<file path="config.mk">
export PLATFORM = ihp-sg13g2
export DESIGN_NAME = vga_timing_ctrl_flat
export DESIGN_NICKNAME = d
export VERILOG_FILES = /design/src/rtl/vga_timing_ctrl_pkg.sv /design/src/rtl/vga_timing_ctrl_if.sv /design/src/rtl/vga_timing_ctrl_sync_delay.sv /design/src/rtl/vga_timing_ctrl.sv /design/src/flat_wrapper.sv
export SDC_FILE = /design/constraint.sdc
export NUM_CORES = 1
export LEC_CHECK = 0
export BUFFER_PORTS_ARGS = -buffer_cell sg13g2_buf_2
export CORE_MARGIN = 20
export CORE_UTILIZATION = 33
export CTS_CLUSTER_DIAMETER = 120
export DETAILED_ROUTE_END_ITERATION = 6
export PLACE_DENSITY = 0.55
export SYNTH_ARGS = -nofsm -noshare
export SYNTH_HDL_FRONTEND = slang
export SYNTH_SLANG_ARGS = --single-unit
</file>
<file path="constraint.sdc">
create_clock -name clk -period 2 [get_ports clk]
set_input_delay 0.1 -clock clk [delete_from_list [all_inputs] [get_ports clk]]
set_output_delay 0.1 -clock clk [all_outputs]
set_load 0.01 [all_outputs]
</file>
<file path="src/rtl/vga_timing_ctrl_pkg.sv">
// -----------------------------------------------------------------------------
// vga_pkg
// Shared definitions for the VGA timing controller: default 640x480@60
// raster timing, derived totals, FSM state type, coordinate type and a small
// window-decode helper used for sync generation.
// -----------------------------------------------------------------------------
package vga_pkg;

  // Default horizontal timing (pixel clocks)
  localparam int DEF_H_ACTIVE = 640;
  localparam int DEF_H_FP     = 16;
  localparam int DEF_H_SYNC   = 96;
  localparam int DEF_H_BP     = 48;

  // Default vertical timing (lines)
  localparam int DEF_V_ACTIVE = 480;
  localparam int DEF_V_FP     = 10;
  localparam int DEF_V_SYNC   = 2;
  localparam int DEF_V_BP     = 33;

  localparam int DEF_H_TOTAL = DEF_H_ACTIVE + DEF_H_FP + DEF_H_SYNC + DEF_H_BP;
  localparam int DEF_V_TOTAL = DEF_V_ACTIVE + DEF_V_FP + DEF_V_SYNC + DEF_V_BP;

  typedef enum logic [0:0] {
    IDLE = 1'b0,
    RUN  = 1'b1
  } vga_state_t;

  // Both totals must fit in 10 bits (<= 1024)
  typedef logic [9:0] coord_t;

  // True when lo <= v < hi
  function automatic logic in_window(coord_t v, coord_t lo, coord_t hi);
    return (v >= lo) && (v < hi);
  endfunction

endpackage

</file>
<file path="src/rtl/vga_timing_ctrl_if.sv">
// -----------------------------------------------------------------------------
// vga_timing_ctrl_if
// Bundles the run request and raster outputs of the timing controller.
//   master : timing controller side (drives coordinates, strobes, sync/blank)
//   slave  : consumer side (pixel generators / mixer / DAC, drives enable)
// Signals: enable, x, y, frame_start, line_start, active, hsync_n, vsync_n,
//          blank_n.
// -----------------------------------------------------------------------------
interface vga_timing_ctrl_if;

  logic           enable;
  vga_pkg::coord_t x;
  vga_pkg::coord_t y;
  logic           frame_start;
  logic           line_start;
  logic           active;
  logic           hsync_n;
  logic           vsync_n;
  logic           blank_n;

  modport master (
    input  enable,
    output x, y, frame_start, line_start, active, hsync_n, vsync_n, blank_n
  );

  modport slave (
    output enable,
    input  x, y, frame_start, line_start, active, hsync_n, vsync_n, blank_n
  );

endinterface

</file>
<file path="src/rtl/vga_timing_ctrl_sync_delay.sv">
// -----------------------------------------------------------------------------
// sync_delay
// WIDTH x DEPTH register pipe with synchronous active-low reset to RST_VAL.
// DEPTH = 0 degenerates to a wire.
//   clk     : clock
//   reset_n : synchronous active-low reset (all stages load RST_VAL)
//   din     : pipe input
//   dout    : input delayed by DEPTH cycles
// -----------------------------------------------------------------------------
module sync_delay #(
  parameter int               WIDTH   = 3,
  parameter int               DEPTH   = 2,
  parameter logic [WIDTH-1:0] RST_VAL = '0
) (
  input  logic             clk,
  input  logic             reset_n,
  input  logic [WIDTH-1:0] din,
  output logic [WIDTH-1:0] dout
);

  generate
    if (DEPTH == 0) begin : g_pass
      // Clock and reset are intentionally unused in the pass-through build
      logic unused_ok;
      assign unused_ok = &{1'b0, clk, reset_n};
      assign dout      = din;
    end else begin : g_pipe
      logic [WIDTH-1:0] pipe_q [DEPTH];
      logic [WIDTH-1:0] pipe_d [DEPTH];

      // Next pipe contents: each stage takes its predecessor
      always_comb begin
        pipe_d[0] = din;
        for (int i = 1; i < DEPTH; i++) begin
          pipe_d[i] = pipe_q[i-1];
        end
      end

      // Pipe registers, flushed to the inactive value on reset
      always_ff @(posedge clk) begin
        if (!reset_n) begin
          for (int i = 0; i < DEPTH; i++) begin
            pipe_q[i] <= RST_VAL;
          end
        end else begin
          for (int i = 0; i < DEPTH; i++) begin
            pipe_q[i] <= pipe_d[i];
          end
        end
      end

      assign dout = pipe_q[DEPTH-1];
    end
  endgenerate

endmodule

</file>
<file path="src/rtl/vga_timing_ctrl.sv">
// -----------------------------------------------------------------------------
// vga_timing_ctrl
// Raster sequencer for the pixel output path. Runs whole frames while enable
// is high (enable is only looked at in IDLE and on the last pixel of a frame),
// publishes fetch coordinates and start strobes, and delays the
// active/hsync/vsync decode by PIX_LAT cycles so it lines up with colour data.
//   clk     : pixel clock
//   reset_n : synchronous active-low reset
//   bus     : vga_timing_ctrl_if.master (enable in; x, y, frame_start,
//             line_start, active, hsync_n, vsync_n, blank_n out)
// -----------------------------------------------------------------------------
module vga_timing_ctrl
  import vga_pkg::*;
#(
  parameter int H_ACTIVE = DEF_H_ACTIVE,
  parameter int H_FP     = DEF_H_FP,
  parameter int H_SYNC   = DEF_H_SYNC,
  parameter int H_BP     = DEF_H_BP,
  parameter int V_ACTIVE = DEF_V_ACTIVE,
  parameter int V_FP     = DEF_V_FP,
  parameter int V_SYNC   = DEF_V_SYNC,
  parameter int V_BP     = DEF_V_BP,
  parameter int PIX_LAT  = 2
) (
  input  logic               clk,
  input  logic               reset_n,
  vga_timing_ctrl_if.master  bus
);

  localparam int     H_TOTAL = H_ACTIVE + H_FP + H_SYNC + H_BP;
  localparam int     V_TOTAL = V_ACTIVE + V_FP + V_SYNC + V_BP;
  localparam coord_t H_LAST  = coord_t'(H_TOTAL - 1);
  localparam coord_t V_LAST  = coord_t'(V_TOTAL - 1);
  localparam coord_t H_ACT_C = coord_t'(H_ACTIVE);
  localparam coord_t V_ACT_C = coord_t'(V_ACTIVE);
  localparam coord_t HS_LO   = coord_t'(H_ACTIVE + H_FP);
  localparam coord_t HS_HI   = coord_t'(H_ACTIVE + H_FP + H_SYNC);
  localparam coord_t VS_LO   = coord_t'(V_ACTIVE + V_FP);
  localparam coord_t VS_HI   = coord_t'(V_ACTIVE + V_FP + V_SYNC);

  vga_state_t state_q, state_d;
  coord_t     h_q, h_d;
  coord_t     v_q, v_d;
  logic       fs_q, fs_d;
  logic       ls_q, ls_d;
  logic [2:0] decode_s;   // {active, hsync_n, vsync_n} before the delay pipe
  logic [2:0] delayed_s;

  // Next-state, counter advance and start-strobe generation
  always_comb begin
    state_d = state_q;
    h_d     = h_q;
    v_d     = v_q;
    fs_d    = 1'b0;
    ls_d    = 1'b0;
    case (state_q)
      IDLE: begin
        h_d = 10'd0;
        v_d = 10'd0;
        if (bus.enable) begin
          state_d = RUN;
          fs_d    = 1'b1;
          ls_d    = 1'b1;
        end else begin
          state_d = IDLE;
        end
      end
      RUN: begin
        if (h_q == H_LAST) begin
          h_d = 10'd0;
          if (v_q == V_LAST) begin
            // Frame boundary: the only point where enable is honoured in RUN
            v_d = 10'd0;
            if (bus.enable) begin
              state_d = RUN;
              fs_d    = 1'b1;
              ls_d    = 1'b1;
            end else begin
              state_d = IDLE;
            end
          end else begin
            v_d  = v_q + 10'd1;
            ls_d = (v_d < V_ACT_C);
          end
        end else begin
          h_d = h_q + 10'd1;
        end
      end
      default: begin
        state_d = IDLE;
        h_d     = 10'd0;
        v_d     = 10'd0;
      end
    endcase
  end

  // State, counter and strobe registers
  always_ff @(posedge clk) begin
    if (!reset_n) begin
      state_q <= IDLE;
      h_q     <= 10'd0;
      v_q     <= 10'd0;
      fs_q    <= 1'b0;
      ls_q    <= 1'b0;
    end else begin
      state_q <= state_d;
      h_q     <= h_d;
      v_q     <= v_d;
      fs_q    <= fs_d;
      ls_q    <= ls_d;
    end
  end

  // Raster decode; IDLE feeds the pipe the inactive pattern
  always_comb begin
    decode_s = 3'b011;
    if (state_q == RUN) begin
      decode_s[2] = (h_q < H_ACT_C) && (v_q < V_ACT_C);
      decode_s[1] = !in_window(h_q, HS_LO, HS_HI);
      decode_s[0] = !in_window(v_q, VS_LO, VS_HI);
    end else begin
      decode_s = 3'b011;
    end
  end

  sync_delay #(
    .WIDTH   (3),
    .DEPTH   (PIX_LAT),
    .RST_VAL (3'b011)
  ) u_sync_delay (
    .clk     (clk),
    .reset_n (reset_n),
    .din     (decode_s),
    .dout    (delayed_s)
  );

  assign bus.x           = h_q;
  assign bus.y           = v_q;
  assign bus.frame_start = fs_q;
  assign bus.line_start  = ls_q;
  assign bus.active      = delayed_s[2];
  assign bus.hsync_n     = delayed_s[1];
  assign bus.vsync_n     = delayed_s[0];
  assign bus.blank_n     = delayed_s[2];

endmodule

</file>
<file path="src/flat_wrapper.sv">
// flat-port wrapper written by rule: the top's interface ports become plain ports
module vga_timing_ctrl_flat import vga_pkg::*;
#(
  parameter int H_ACTIVE = DEF_H_ACTIVE,
  parameter int H_FP     = DEF_H_FP,
  parameter int H_SYNC   = DEF_H_SYNC,
  parameter int H_BP     = DEF_H_BP,
  parameter int V_ACTIVE = DEF_V_ACTIVE,
  parameter int V_FP     = DEF_V_FP,
  parameter int V_SYNC   = DEF_V_SYNC,
  parameter int V_BP     = DEF_V_BP,
  parameter int PIX_LAT  = 2
)
  (clk, reset_n, bus_enable, bus_x, bus_y, bus_frame_start, bus_line_start, bus_active, bus_hsync_n, bus_vsync_n, bus_blank_n);
  vga_timing_ctrl_if bus_i ();
  input  logic clk;
  input  logic reset_n;
  input wire logic [$bits(bus_i.enable)-1:0] bus_enable;
  output wire logic [$bits(bus_i.x)-1:0] bus_x;
  output wire logic [$bits(bus_i.y)-1:0] bus_y;
  output wire logic [$bits(bus_i.frame_start)-1:0] bus_frame_start;
  output wire logic [$bits(bus_i.line_start)-1:0] bus_line_start;
  output wire logic [$bits(bus_i.active)-1:0] bus_active;
  output wire logic [$bits(bus_i.hsync_n)-1:0] bus_hsync_n;
  output wire logic [$bits(bus_i.vsync_n)-1:0] bus_vsync_n;
  output wire logic [$bits(bus_i.blank_n)-1:0] bus_blank_n;
  assign bus_i.enable = bus_enable;
  assign bus_x = bus_i.x;
  assign bus_y = bus_i.y;
  assign bus_frame_start = bus_i.frame_start;
  assign bus_line_start = bus_i.line_start;
  assign bus_active = bus_i.active;
  assign bus_hsync_n = bus_i.hsync_n;
  assign bus_vsync_n = bus_i.vsync_n;
  assign bus_blank_n = bus_i.blank_n;
  vga_timing_ctrl #(.H_ACTIVE(H_ACTIVE), .H_FP(H_FP), .H_SYNC(H_SYNC), .H_BP(H_BP), .V_ACTIVE(V_ACTIVE), .V_FP(V_FP), .V_SYNC(V_SYNC), .V_BP(V_BP), .PIX_LAT(PIX_LAT)) u_core (.clk(clk), .reset_n(reset_n), .bus(bus_i));
endmodule
</file>
==> results by group, run 1 <==
Synth
  • Syn Area/Cell: ~18 um^2
  • Post-synthesis instance area: ~2500 um^2
  • Number of cells produced by synthesis: 141
  • Post-synth cell types: 25
  • Synth Warn #: 1
  • Predominant post-synthesis flop cell: dfrbpq_1
  • Number of flip-flops and latches in the synthesized netlist: 29
  • Sequential fraction of the synthesis area: 0.570

Drt
  • Wire length per cell after detailed routing: 20.8 um
  • Number of iterations in the first detailed-routing pass: 4
  • First DRT Iteration DRCs: 65
  • Total Routed Length: ~4400 um
  • Wire length the detailed router placed on Metal2: roughly 2500 um
  • Total Metal4 wirelength after detailed routing: roughly 50 um
  • Via count of the routed design: between 1000 and 1500
  • Residual DRC count: 0
  • DRT antenna net count: 0
  • Vias per inst: between 5 and 6
  • Amount of wire on Metal3 after detailed routing: 1850 um

Timing
  • Post-route setup slack: 617 ps
  • Final Hold Fails: 0
  • Highest attainable clock frequency: 723 MHz
  • Slew Limit Fails: 0
  • Slew at the pin closest to its max-slew limit: 439 ps
  • Pins over their fanout limit: 0
  • RSZ-0062 raised after global routing: no
  • Minimum clock period: around 1400 ps
  • Share of the clock period used by the worst path: 0.691
  • Setup-failing EPs final: 0
  • Worst-case clock skew: around 5.7 ps
  • Relative slew margins: 0.825
  • Post-route setup TNS: 0 ps

Global route
  • Antenna violations before repair: 0
  • First-pass GRT wire length: slightly above 7000 um
  • Pin count of the biggest net entering global routing: 9
  • GR Util All Layers: 0.0419
  • Final global-route overflow total: 0
  • Number of global-route vias before repair: about 1100

Floorplan
  • Total I/O pin count: 29
  • TAP cells: 0
  • Initial core utilization: 0.347
  • Core ar.: slightly above 7000 um^2
  • Y dimension of the die: around 130 um
  • Rows: 22
  • DIE WIDTH: between 100 and 150 um
  • Area of the die: between 15000 and 20000 um^2

Clock network
  • Number of sinks on the clock net: 29
  • Hold Buf Count CTS: 0
  • Master cell of the clock root buffer: buf_4
  • CTS clk-pin slew, worst paths: about 40 ps
  • Clock Latency Late Sink: about 220 ps
  • H-tree lvl count: 3
  • Post-CTS sizing: 0
  • Clock tree from TritonCTS: built
  • Inserted Clock Buffers: 9
  • Postcts setup bufs: 0
  • Clock tree buffer depth: 2

Setup path
  • Worst path required time: ~2100 ps
  • Startpoint Class: flop
  • Largest fanout of any net on the critical path: 7
  • Crit path DAT: between 1000 and 1500 ps
  • Worst setup EP type: flop
  • Critical R2R Launch: u_core.bus.x[0]
  • Critical path startpoint: u_core.bus.x[0]
  • Setup Crit Path Kind: flop to flop

Final layout
  • Net count reported at finish: 212
  • Count of inserted antenna diode cells: 0
  • Finished Cell Area: between 3000 and 4000 um^2
  • Area growth from synthesis to final layout: 24.3%
  • Top library cells by usage in the layout, fill and taps aside: 29 x dfrbpq_1, 29 x tiehi, 28 x buf_2
  • Number of fillers in the final layout: 461
  • Proportion of layout cells with a drive suffix above 1: 0.186

Placed design
  • Placement-stage cell area: a little under 3000 um^2
  • Port Buffers: 28
  • Half-perimeter wire length after detailed placement: about 3400 um
  • Placement-stage worst setup slack: ~650 ps
  • Final estimated routing congestion in global placement: between 0.4 and 0.5

Power and ir drop
  • Leakage power of the design: between 200 and 300 nW
  • Max IR drop VDD: about 0.0027 V
  • Power density over cell area: 363 nW/um^2

Job
  • Number of maximum-capacitance constraint violations: 0

Status
  • Run status: finished clean

Hold path
  • HP Class: input port to flop
  • Worst Hold Launch: reset_n
-- area by class of cell --
type | instances | area, um^2 | area share
clock inverters | 3 | 16.3 | 0.00528
clock buffers | 9 | 131 | 0.0422
repair buffers | 32 | 283 | 0.0914
tie cells | 29 | 210 | 0.0680
flip-flops and latches | 29 | 1420 | 0.459
inverters | 7 | 38.1 | 0.0123
multi-input cells | 101 | 996 | 0.322
-- synthesized netlist by cell type, drive strengths merged (3+ instances only) --
cell / n / area share
nand2b: 6 / 0.022
nor3: 5 / 0.021
o21ai: 4 / 0.015
and2: 4 / 0.015
nand2: 11 / 0.032
nor2: 23 / 0.068
a21oi: 9 / 0.033
nand3: 7 / 0.025
nor4: 3 / 0.013
inv: 7 / 0.015
dfrbpq: 29 / 0.57
xnor2: 9 / 0.052
xor2: 6 / 0.035
nand4: 4 / 0.017
nand3b: 3 / 0.015
buf: 3 / 0.012
-- per-layer routing --
| layer | part of all wire | GRT usage |
|---|---|---|
| Metal3 | 0.42 | 0.0617 |
| Metal5 | 0 | 0 |
| Metal2 | 0.57 | 0.112 |
| Metal4 | 0.011 | 0 |
-- final timing paths --
path                                        endpoint  slack [ps]  cells past startpoint
max                                  u_core.bus.y[8]         620                      6
min          u_core.u_sync_delay.g_pipe.pipe_q[0][3]          50                      2
max reg2reg                          u_core.bus.y[8]         620                      6
min reg2reg  u_core.u_sync_delay.g_pipe.pipe_q[0][5]         260                      1
-- sequential cells by signal (all words and copies together) (netlist names) --
name / cells
u_core.bus.line_start: 1
u_core.bus.x: 10
u_core.state_q: 1
u_core.u_sync_delay.g_pipe.pipe_q: 6
u_core.bus.y: 10
u_core.bus.frame_start: 1
-- critical path, stage by stage, from the launching register on --
cell and delay (ps):
dfrbpq_1 250, and4_1 230, nand4_1 220, buf_1 200, nor4_1 200, xnor2_1 140
nor2_1 50
-- logic make-up (layout without fill, tap and decap cells) --
logic type | Yosys count | after routing | synth area share
xor+xnor | 15 | 15 | 0.0874
other cells | 1 | 29 | 0.00291
flops | 29 | 29 | 0.570
simple gates | 70 | 70 | 0.251
buf+inv | 10 | 51 | 0.0269
compound gates | 16 | 16 | 0.0612
-- report_power, final --
part / switching [mW] / total, mW / internal (mW)
sequential: 0.00324 / 0.784 / 0.781
clock: 0.144 / 0.312 / 0.169
combinational: 0.0182 / 0.0262 / 0.00798
total: 0.165 / 1.12 / 0.958
-- stage by stage --
stage	util	hold WS, ps	cells	power [mW]
floorplan	-	173	169	0.808
global route	0.431	41.3	210	1.17
finish	0.431	51.0	210	1.12
CTS	0.431	45.4	210	1.14
global placement	0.410	252	198	0.817
detailed placement	0.410	258	198	0.818
(Power assumes the default switching activity.)
==> inputs of run 2 (changes only) <==
Clock period 2 ns to 1.3 ns, I/O delays scaled along.
==> run 2 against run 1 <==
Sequential share of layout area decreased by 1.4 points. Non-clock buffer count up 10. Power increased by 53%. Fmax is 14% higher. Clock-buffer cell count unchanged. Critical path depth rose by 1. Via count up 2.7%. First-iteration DRC count shrank 26%. Worst setup slack worse by 530 ps. Clock skew hardly changed. Largest power group unchanged.
==> results by group, run 2 (synthesis results as in run 1) <==
Power and ir drop
  • Max IR drop VDD: 0.00319 V (+17%)
  • Leakage power of the design: 258 nW (-1.8%)
  • Power density over cell area: 539 nW/um^2 (+49%)

Drt
  • Total Routed Length: 4290 um (-1.9%)
  • Number of iterations in the first detailed-routing pass: 4 (unchanged)
  • DRT antenna net count: 0 (unchanged)
  • Wire length the detailed router placed on Metal2: 2340 um (-5.7%)
  • Total Metal4 wirelength after detailed routing: 64 um (+28%)
  • Residual DRC count: 0 (unchanged)
  • Wire length per cell after detailed routing: 19.5 um (-6.3%)
  • Vias per inst: 5.01 (-2.0%)
  • Amount of wire on Metal3 after detailed routing: 1890 um (+2.4%)
  • Via count of the routed design: 1103 (+2.7%)
  • First DRT Iteration DRCs: 48 (-26%)

Setup path
  • Setup Crit Path Kind: flop to flop
  • Worst path required time: 1410 ps (-700 ps)
  • Startpoint Class: flop
  • Largest fanout of any net on the critical path: 7 (unchanged)
  • Worst r2r path cells: 7 (+1)
  • Worst setup EP type: flop
  • Crit path DAT: 1320 ps (-170 ps)

Clock network
  • Clock Latency Late Sink: 220 ps (about the same)
  • Inserted Clock Buffers: 9 (unchanged)
  • Clock tree from TritonCTS: built
  • Number of sinks on the clock net: 29 (unchanged)
  • CTS clk-pin slew, worst paths: 40 ps (about the same)
  • Clock tree buffer depth: 2 (unchanged)
  • Master cell of the clock root buffer: buf_4
  • Postcts setup bufs: 0 (unchanged)
  • H-tree lvl count: 3 (unchanged)

Final layout
  • End-of-flow core utilization: 0.445 (+0.0139)
  • Number of fillers in the final layout: 454 (-1.5%)
  • Combined flip-flop and latch cell area: 1420 um^2 (unchanged)
  • Count of inserted antenna diode cells: 0 (unchanged)
  • Top library cells by usage in the layout, fill and taps aside: 29 x buf_2, 29 x dfrbpq_1, 29 x tiehi
  • Area used by multi-input combinational logic: 1010 um^2 (+1.6%)
  • Area growth from synthesis to final layout: 28.3%
  • Final Non-Filler Cells: 220 (+4.8%)
  • Net count reported at finish: 222 (+4.7%)
  • Proportion of layout cells with a drive suffix above 1: 0.191 (+0.00519)

Timing
  • Setup-failing EPs final: 0 (unchanged)
  • Worst hold slack across all endpoints: 31.3 ps (-19.6 ps)
  • Highest attainable clock frequency: 824 MHz (+14%)
  • Minimum clock period: 1210 ps (-169 ps)
  • Share of the clock period used by the worst path: 0.934 (+0.242)
  • RSZ-0062 raised after global routing: no
  • Post-route setup TNS: 0 ps (unchanged)
  • Pins over their fanout limit: 0 (unchanged)
  • Slew Limit Fails: 0 (unchanged)
  • Relative slew margins: 0.914 (+0.0893)
  • Worst-case clock skew: 5.33 ps (-0.406 ps)
  • Final Hold Fails: 0 (unchanged)
  • Slew at the pin closest to its max-slew limit: 215 ps (-224 ps)

Global route
  • Final global-route overflow total: 0 (unchanged)
  • Pin count of the biggest net entering global routing: 9 (unchanged)
  • GR Util All Layers: 0.0414 (-0.000448)
  • Antenna violations before repair: 0 (unchanged)
  • First-pass GRT wire length: 7040 um (-0.21%)
  • Number of global-route vias before repair: 1166 (+1.5%)

Hold path
  • Hold Path Cell Cnt: 3 (+1)
  • HP Class: input port to flop

Job
  • Number of maximum-capacitance constraint violations: 0 (unchanged)

Floorplan
  • Initial core utilization: 0.347 (unchanged)
  • Total I/O pin count: 29 (unchanged)
  • Y dimension of the die: 127 um (unchanged)
  • Area of the die: 16100 um^2 (unchanged)
  • Core ar.: 7190 um^2 (unchanged)
  • TAP cells: 0 (unchanged)
  • Rows: 22 (unchanged)
  • DIE WIDTH: 127 um (unchanged)

Placed design
  • Port Buffers: 28 (unchanged)
  • Half-perimeter wire length after detailed placement: 3330 um (-1.3%)
  • Cell Count Post-Placement: 207 (+4.5%)
  • Final estimated routing congestion in global placement: 0.483 (about the same)

Status
  • Run status: finished clean
## run 2: changes by cell type in the layout (fill, tap and decap cells not counted), sizes merged
cell,delta
buf,+9
dlygate4sd3,+1
## run 2: metrics by stage
stage	power (mW)	setup slack, ps	cell area (um^2)
after floorplan	1.24	148	2690
after global placement	1.26	131	3010
after detailed placement	1.26	76.3	3010
after CTS	1.74	65.2	3160
after global routing	1.79	18.8	3200
final	1.72	86.3	3200
## run 2: final cells by class
class                           instances  share of cell area
Clock buffer                            9              0.0409
Clock inverter                          3             0.00511
Inverter                                7              0.0119
Multi-Input combinational cell        101               0.317
Sequential cell                        29               0.445
Tie cell                               29              0.0659
Timing Repair Buffer                   42               0.115
## run 2: timing repair
action,CTS,global route
endpoints found under the hold margin,0,1
resized for setup,0,3
setup endpoints to repair,0,2
hold buffers,0,1
## run 2: worst paths after layout
path	from	end	slack (ps)
hold / removal	bus_enable	u_core.state_q	30
hold reg to reg	u_core.u_sync_delay.g_pipe.pipe_q[0][2]	u_core.u_sync_delay.g_pipe.pipe_q[0][5]	260
setup reg to reg	u_core.bus.x[2]	u_core.bus.y[6]	90
setup / recovery	u_core.bus.x[2]	u_core.bus.y[6]	90
## run 2: worst max-delay path, cell delays in order, from the launching register on
cell and delay, ps:
dfrbpq_1 220, and4_1 200, nand4_1 120, buf_2 140
buf_1 130, nor3_1 140, xnor2_1 120, nor2_1 40
## run 2: power breakdown
group          switching (mW)  total [mW]  internal (mW)
Sequential            0.00233        1.20           1.20
Combinational          0.0301      0.0455         0.0153
Clock                   0.213       0.473          0.259
Total                   0.246        1.72           1.48
## run 2: metal layers
layer / up-vias / track usage / share of wire
Metal1: 623 / - / -
Metal2: 461 / 0.110 / 0.54
Metal3: 19 / 0.0620 / 0.44
Metal5: - / 0 / 0
Metal4: 0 / 0 / 0.015
==> inputs of run 3 (changes only) <==
Settings changed: SYNTH_HIERARCHICAL from default to 1.
Clock period 1.3 ns to 1.52 ns, I/O delays scaled along.
==> run 3 against run 2 <==
Highest routed layer unchanged. Worst setup slack better by 63 ps. Design area about the same. Clock power shrank 13%.
==> results by group, run 3 <==
Status
  • Run status: finished clean

Drt
  • Residual DRC count: 0 (unchanged)
  • Via count of the routed design: 1139 (+3.3%)
  • Total Routed Length: 4570 um (+6.4%)
  • First DRT Iteration DRCs: 66 (+38%)
  • Number of iterations in the first detailed-routing pass: 4 (unchanged)
  • Wire length per cell after detailed routing: 21.0 um (+7.9%)
  • DRT antenna net count: 0 (unchanged)
  • Vias per inst: 5.25 (+4.7%)

Setup path
  • Slack of the worst reg-to-reg path: 150 ps (+60 ps)
  • Critical R2R Launch: u_core/bus.x[1]
  • Crit path DAT: 1470 ps (+150 ps)
  • Worst r2r path cells: 5 (-2)
  • Worst path required time: 1620 ps (+210 ps)
  • Reg-to-reg critical path endpoint: u_core/bus.y[7]
  • Worst setup EP type: flop
  • Setup Crit Path Kind: flop to flop
  • Largest fanout of any net on the critical path: 6 (-1)
  • Startpoint Class: flop

Timing
  • Post-route setup TNS: 0 ps (unchanged)
  • Slew Limit Fails: 0 (unchanged)
  • Post-route setup slack: 150 ps (+63.5 ps)
  • Worst-case clock skew: 5.69 ps (+0.359 ps)
  • Highest attainable clock frequency: 730 MHz (-11%)
  • RSZ-0062 raised after global routing: no
  • Worst hold slack across all endpoints: 18.0 ps (-13.3 ps)
  • Share of the clock period used by the worst path: 0.902 (-0.0321)
  • Minimum clock period: 1370 ps (+157 ps)
  • Relative slew margins: 0.853 (-0.0617)
  • Setup-failing EPs final: 0 (unchanged)
  • Slew at the pin closest to its max-slew limit: 369 ps (+155 ps)
  • Final Hold Fails: 0 (unchanged)
  • Pins over their fanout limit: 0 (unchanged)

Synth
  • Dominant cells by area after synthesis: dfrbpq_1 55%, nor2_1 5.1%, xor2_1 4.5%
  • Predominant post-synthesis flop cell: dfrbpq_1
  • Syn Area/Cell: 17.4 um^2 (-1.3%)
  • Most repeated cell in the gate-level netlist after synthesis: dfrbpq_1
  • Post-synthesis share of cell area spent on xor and xnor gates: 0.0788 (-0.00864)
  • Post-synthesis compound-gate area fraction: 0.0640 (+0.00283)
  • Post-synthesis instance area: 2580 um^2 (+3.6%)
  • Dominant combinational cell family by area after synthesis: simple AND/OR/NAND/NOR gates
  • Most common library cells after synthesis: 29 x dfrbpq_1, 18 x nor2_1, 12 x nand2_1, 11 x nand2b_1, 10 x nand3_1
  • Library cell with the largest summed area after synthesis: dfrbpq_1
  • Number of flip-flops and latches in the synthesized netlist: 29 (unchanged)
  • Fraction of synthesized cell area taken by the top area cell type: 0.551 (-0.0197)
  • Number of cells produced by synthesis: 148 (+5.0%)
  • Sequential fraction of the synthesis area: 0.551 (-0.0197)
  • Simple-gate area share of the yosys netlist: 0.281 (+0.0300)
  • Post-synth cell types: 27 (+8.0%)
  • Share of cell area taken by muxes after synthesis: 0 (unchanged)
  • Synth Warn #: 5 (+4)

Hold path
  • Hold EP: u_core/u_sync_delay/g_pipe.pipe_q[0][4]
  • HP Class: input port to flop
  • Worst Hold Launch: reset_n
  • Hold Path Cell Cnt: 2 (-1)

Placed design
  • Placement-stage worst setup slack: 150 ps (+73.3 ps)
  • Cell Count Post-Placement: 204 (-1.4%)
  • Port Buffers: 28 (unchanged)
  • Half-perimeter wire length after detailed placement: 3510 um (+5.5%)
  • Placement-stage cell area: 3030 um^2 (+0.54%)
  • Final estimated routing congestion in global placement: 0.492 (+1.9%)

Power and ir drop
  • Leakage power of the design: 265 nW (+2.7%)
  • Share of total power consumed by net switching: 0.146 (+0.00311)
  • Max IR drop VDD: 0.00303 V (-5.0%)
  • Share of total power in sequential cells: 0.699 (about the same)
  • Switching component of the power: 0.215 mW (-13%)
  • Clk network pwr share: 0.279 (+0.005)
  • Combinational Power Share: 0.022 (-0.004)
  • Power density over cell area: 461 nW/um^2 (-14%)
  • Internal power contribution: 1.26 mW (-15%)

Clock network
  • H-tree lvl count: 3 (unchanged)
  • Number of sinks on the clock net: 29 (unchanged)
  • Master cell of the clock root buffer: buf_4
  • Postcts setup bufs: 0 (unchanged)
  • Clock tree buffer depth: 2 (unchanged)
  • Clock tree from TritonCTS: built
  • Inserted Clock Buffers: 9 (unchanged)
  • Clock Latency Late Sink: 220 ps (about the same)
  • CTS clk-pin slew, worst paths: 40 ps (about the same)

Final layout
  • Proportion of layout cells with a drive suffix above 1: 0.180 (-0.0112)
  • Net count reported at finish: 219 (-1.4%)
  • Area growth from synthesis to final layout: 23.8%
  • Top library cells by usage in the layout, fill and taps aside: 29 x dfrbpq_1, 29 x tiehi, 28 x buf_2
  • Finished Cell Area: 3190 um^2 (about the same)
  • Final Non-Filler Cells: 217 (-1.4%)
  • Count of inserted antenna diode cells: 0 (unchanged)
  • Number of fillers in the final layout: 466 (+2.6%)

Global route
  • GR Util All Layers: 0.0425 (+0.00107)
  • Pin count of the biggest net entering global routing: 9 (unchanged)
  • Antenna violations before repair: 0 (unchanged)
  • First-pass GRT wire length: 7440 um (+5.6%)
  • Final global-route overflow total: 0 (unchanged)
  • Number of global-route vias before repair: 1233 (+5.7%)

Floorplan
  • Y dimension of the die: 128 um (+1.2%)
  • Total I/O pin count: 29 (unchanged)
  • Area of the die: 16500 um^2 (+2.4%)
  • Initial core utilization: 0.353 (+0.00649)
  • DIE WIDTH: 128 um (+1.2%)
  • Rows: 22 (unchanged)
  • Core ar.: 7300 um^2 (+1.7%)
  • TAP cells: 0 (unchanged)

Job
  • Number of maximum-capacitance constraint violations: 0 (unchanged)
-- run 3: changes by cell type in the layout (fill, tap and decap cells not counted), moves of 2 or more --
cell / delta
inv_1: -3
nand2b_1: +5
or4_1: +2
xor2_1: +2
nor2_1: -4
nor2b_1: +3
nand3_1: +3
buf_1: -8
xnor2_1: -3
-- run 3: per-stage QoR --
step | utilization | power [mW]
6_report | 0.437 | 1.47
4_1_cts | 0.435 | 1.49
2_1_floorplan | - | 1.06
3_3_place_gp | 0.415 | 1.07
5_1_grt | 0.437 | 1.53
3_5_place_dp | 0.415 | 1.07
-- run 3: cell families (layout without fill, tap and decap cells) --
group	count (synthesis)	count (layout)
DFF	29	29
and+or+nand+nor	79	79
other	2	29
xor gates and xnor gates	14	14
AOI/OAI and AO/OA	17	17
buffers and inverters	7	49
-- run 3: cell type report --
class / count / area [um^2] / share of cell area
sequential: 29 / 1420 / 0.445
multi-input combinational: 110 / 1090 / 0.343
timing repair buffer: 33 / 299 / 0.0938
tie: 29 / 210 / 0.0659
clock buffer: 9 / 131 / 0.0409
inverter: 4 / 21.8 / 0.00682
clock inverter: 3 / 16.3 / 0.00511
-- run 3: how the worst max path moves through the flow --
| stage | cells after the start | end | startpoint |
|---|---|---|---|
| after floorplan | 6 | u_core/bus.y[6] | u_core/bus.x[0] |
| after global placement | 5 | u_core/bus.line_start | u_core/bus.x[0] |
| after detailed placement | 5 | u_core/bus.line_start | u_core/bus.x[1] |
| after CTS | 5 | u_core/bus.line_start | u_core/bus.x[1] |
| after global routing | 5 | u_core/bus.y[7] | u_core/bus.x[1] |
| final | 5 | u_core/bus.y[7] | u_core/bus.x[1] |
-- run 3: per-layer routing --
metal | track usage | routed length (um) | share of wire
Metal2 | 0.110 | 2550 | 0.56
Metal3 | 0.0644 | 1930 | 0.42
Metal4 | 0.000869 | 89 | 0.019
Metal5 | 0 | 0 | 0
-- run 3: timing repair --
action	in CTS	in global routing
gates resized for setup	0	0
hold buffers	0	1
setup endpoints to repair	0	0
hold endpoints to repair	0	1
-- run 3: power by group through the flow --
stage | Combinational (mW) | Clock (mW) | Sequential, mW
2_1_floorplan | 0.0180 | 0 | 1.04
3_3_place_gp | 0.0314 | 0 | 1.04
3_5_place_dp | 0.0310 | 0 | 1.04
4_1_cts | 0.0312 | 0.426 | 1.03
5_1_grt | 0.0377 | 0.460 | 1.03
6_report | 0.0326 | 0.411 | 1.03
-- run 3: worst max-delay path: stages, from the launching register on --
cell,delay [ps]
dfrbpq_1,240
nand4_1,260
nor4_2,350
nand4_1,190
xor2_1,130
nor2_1,70
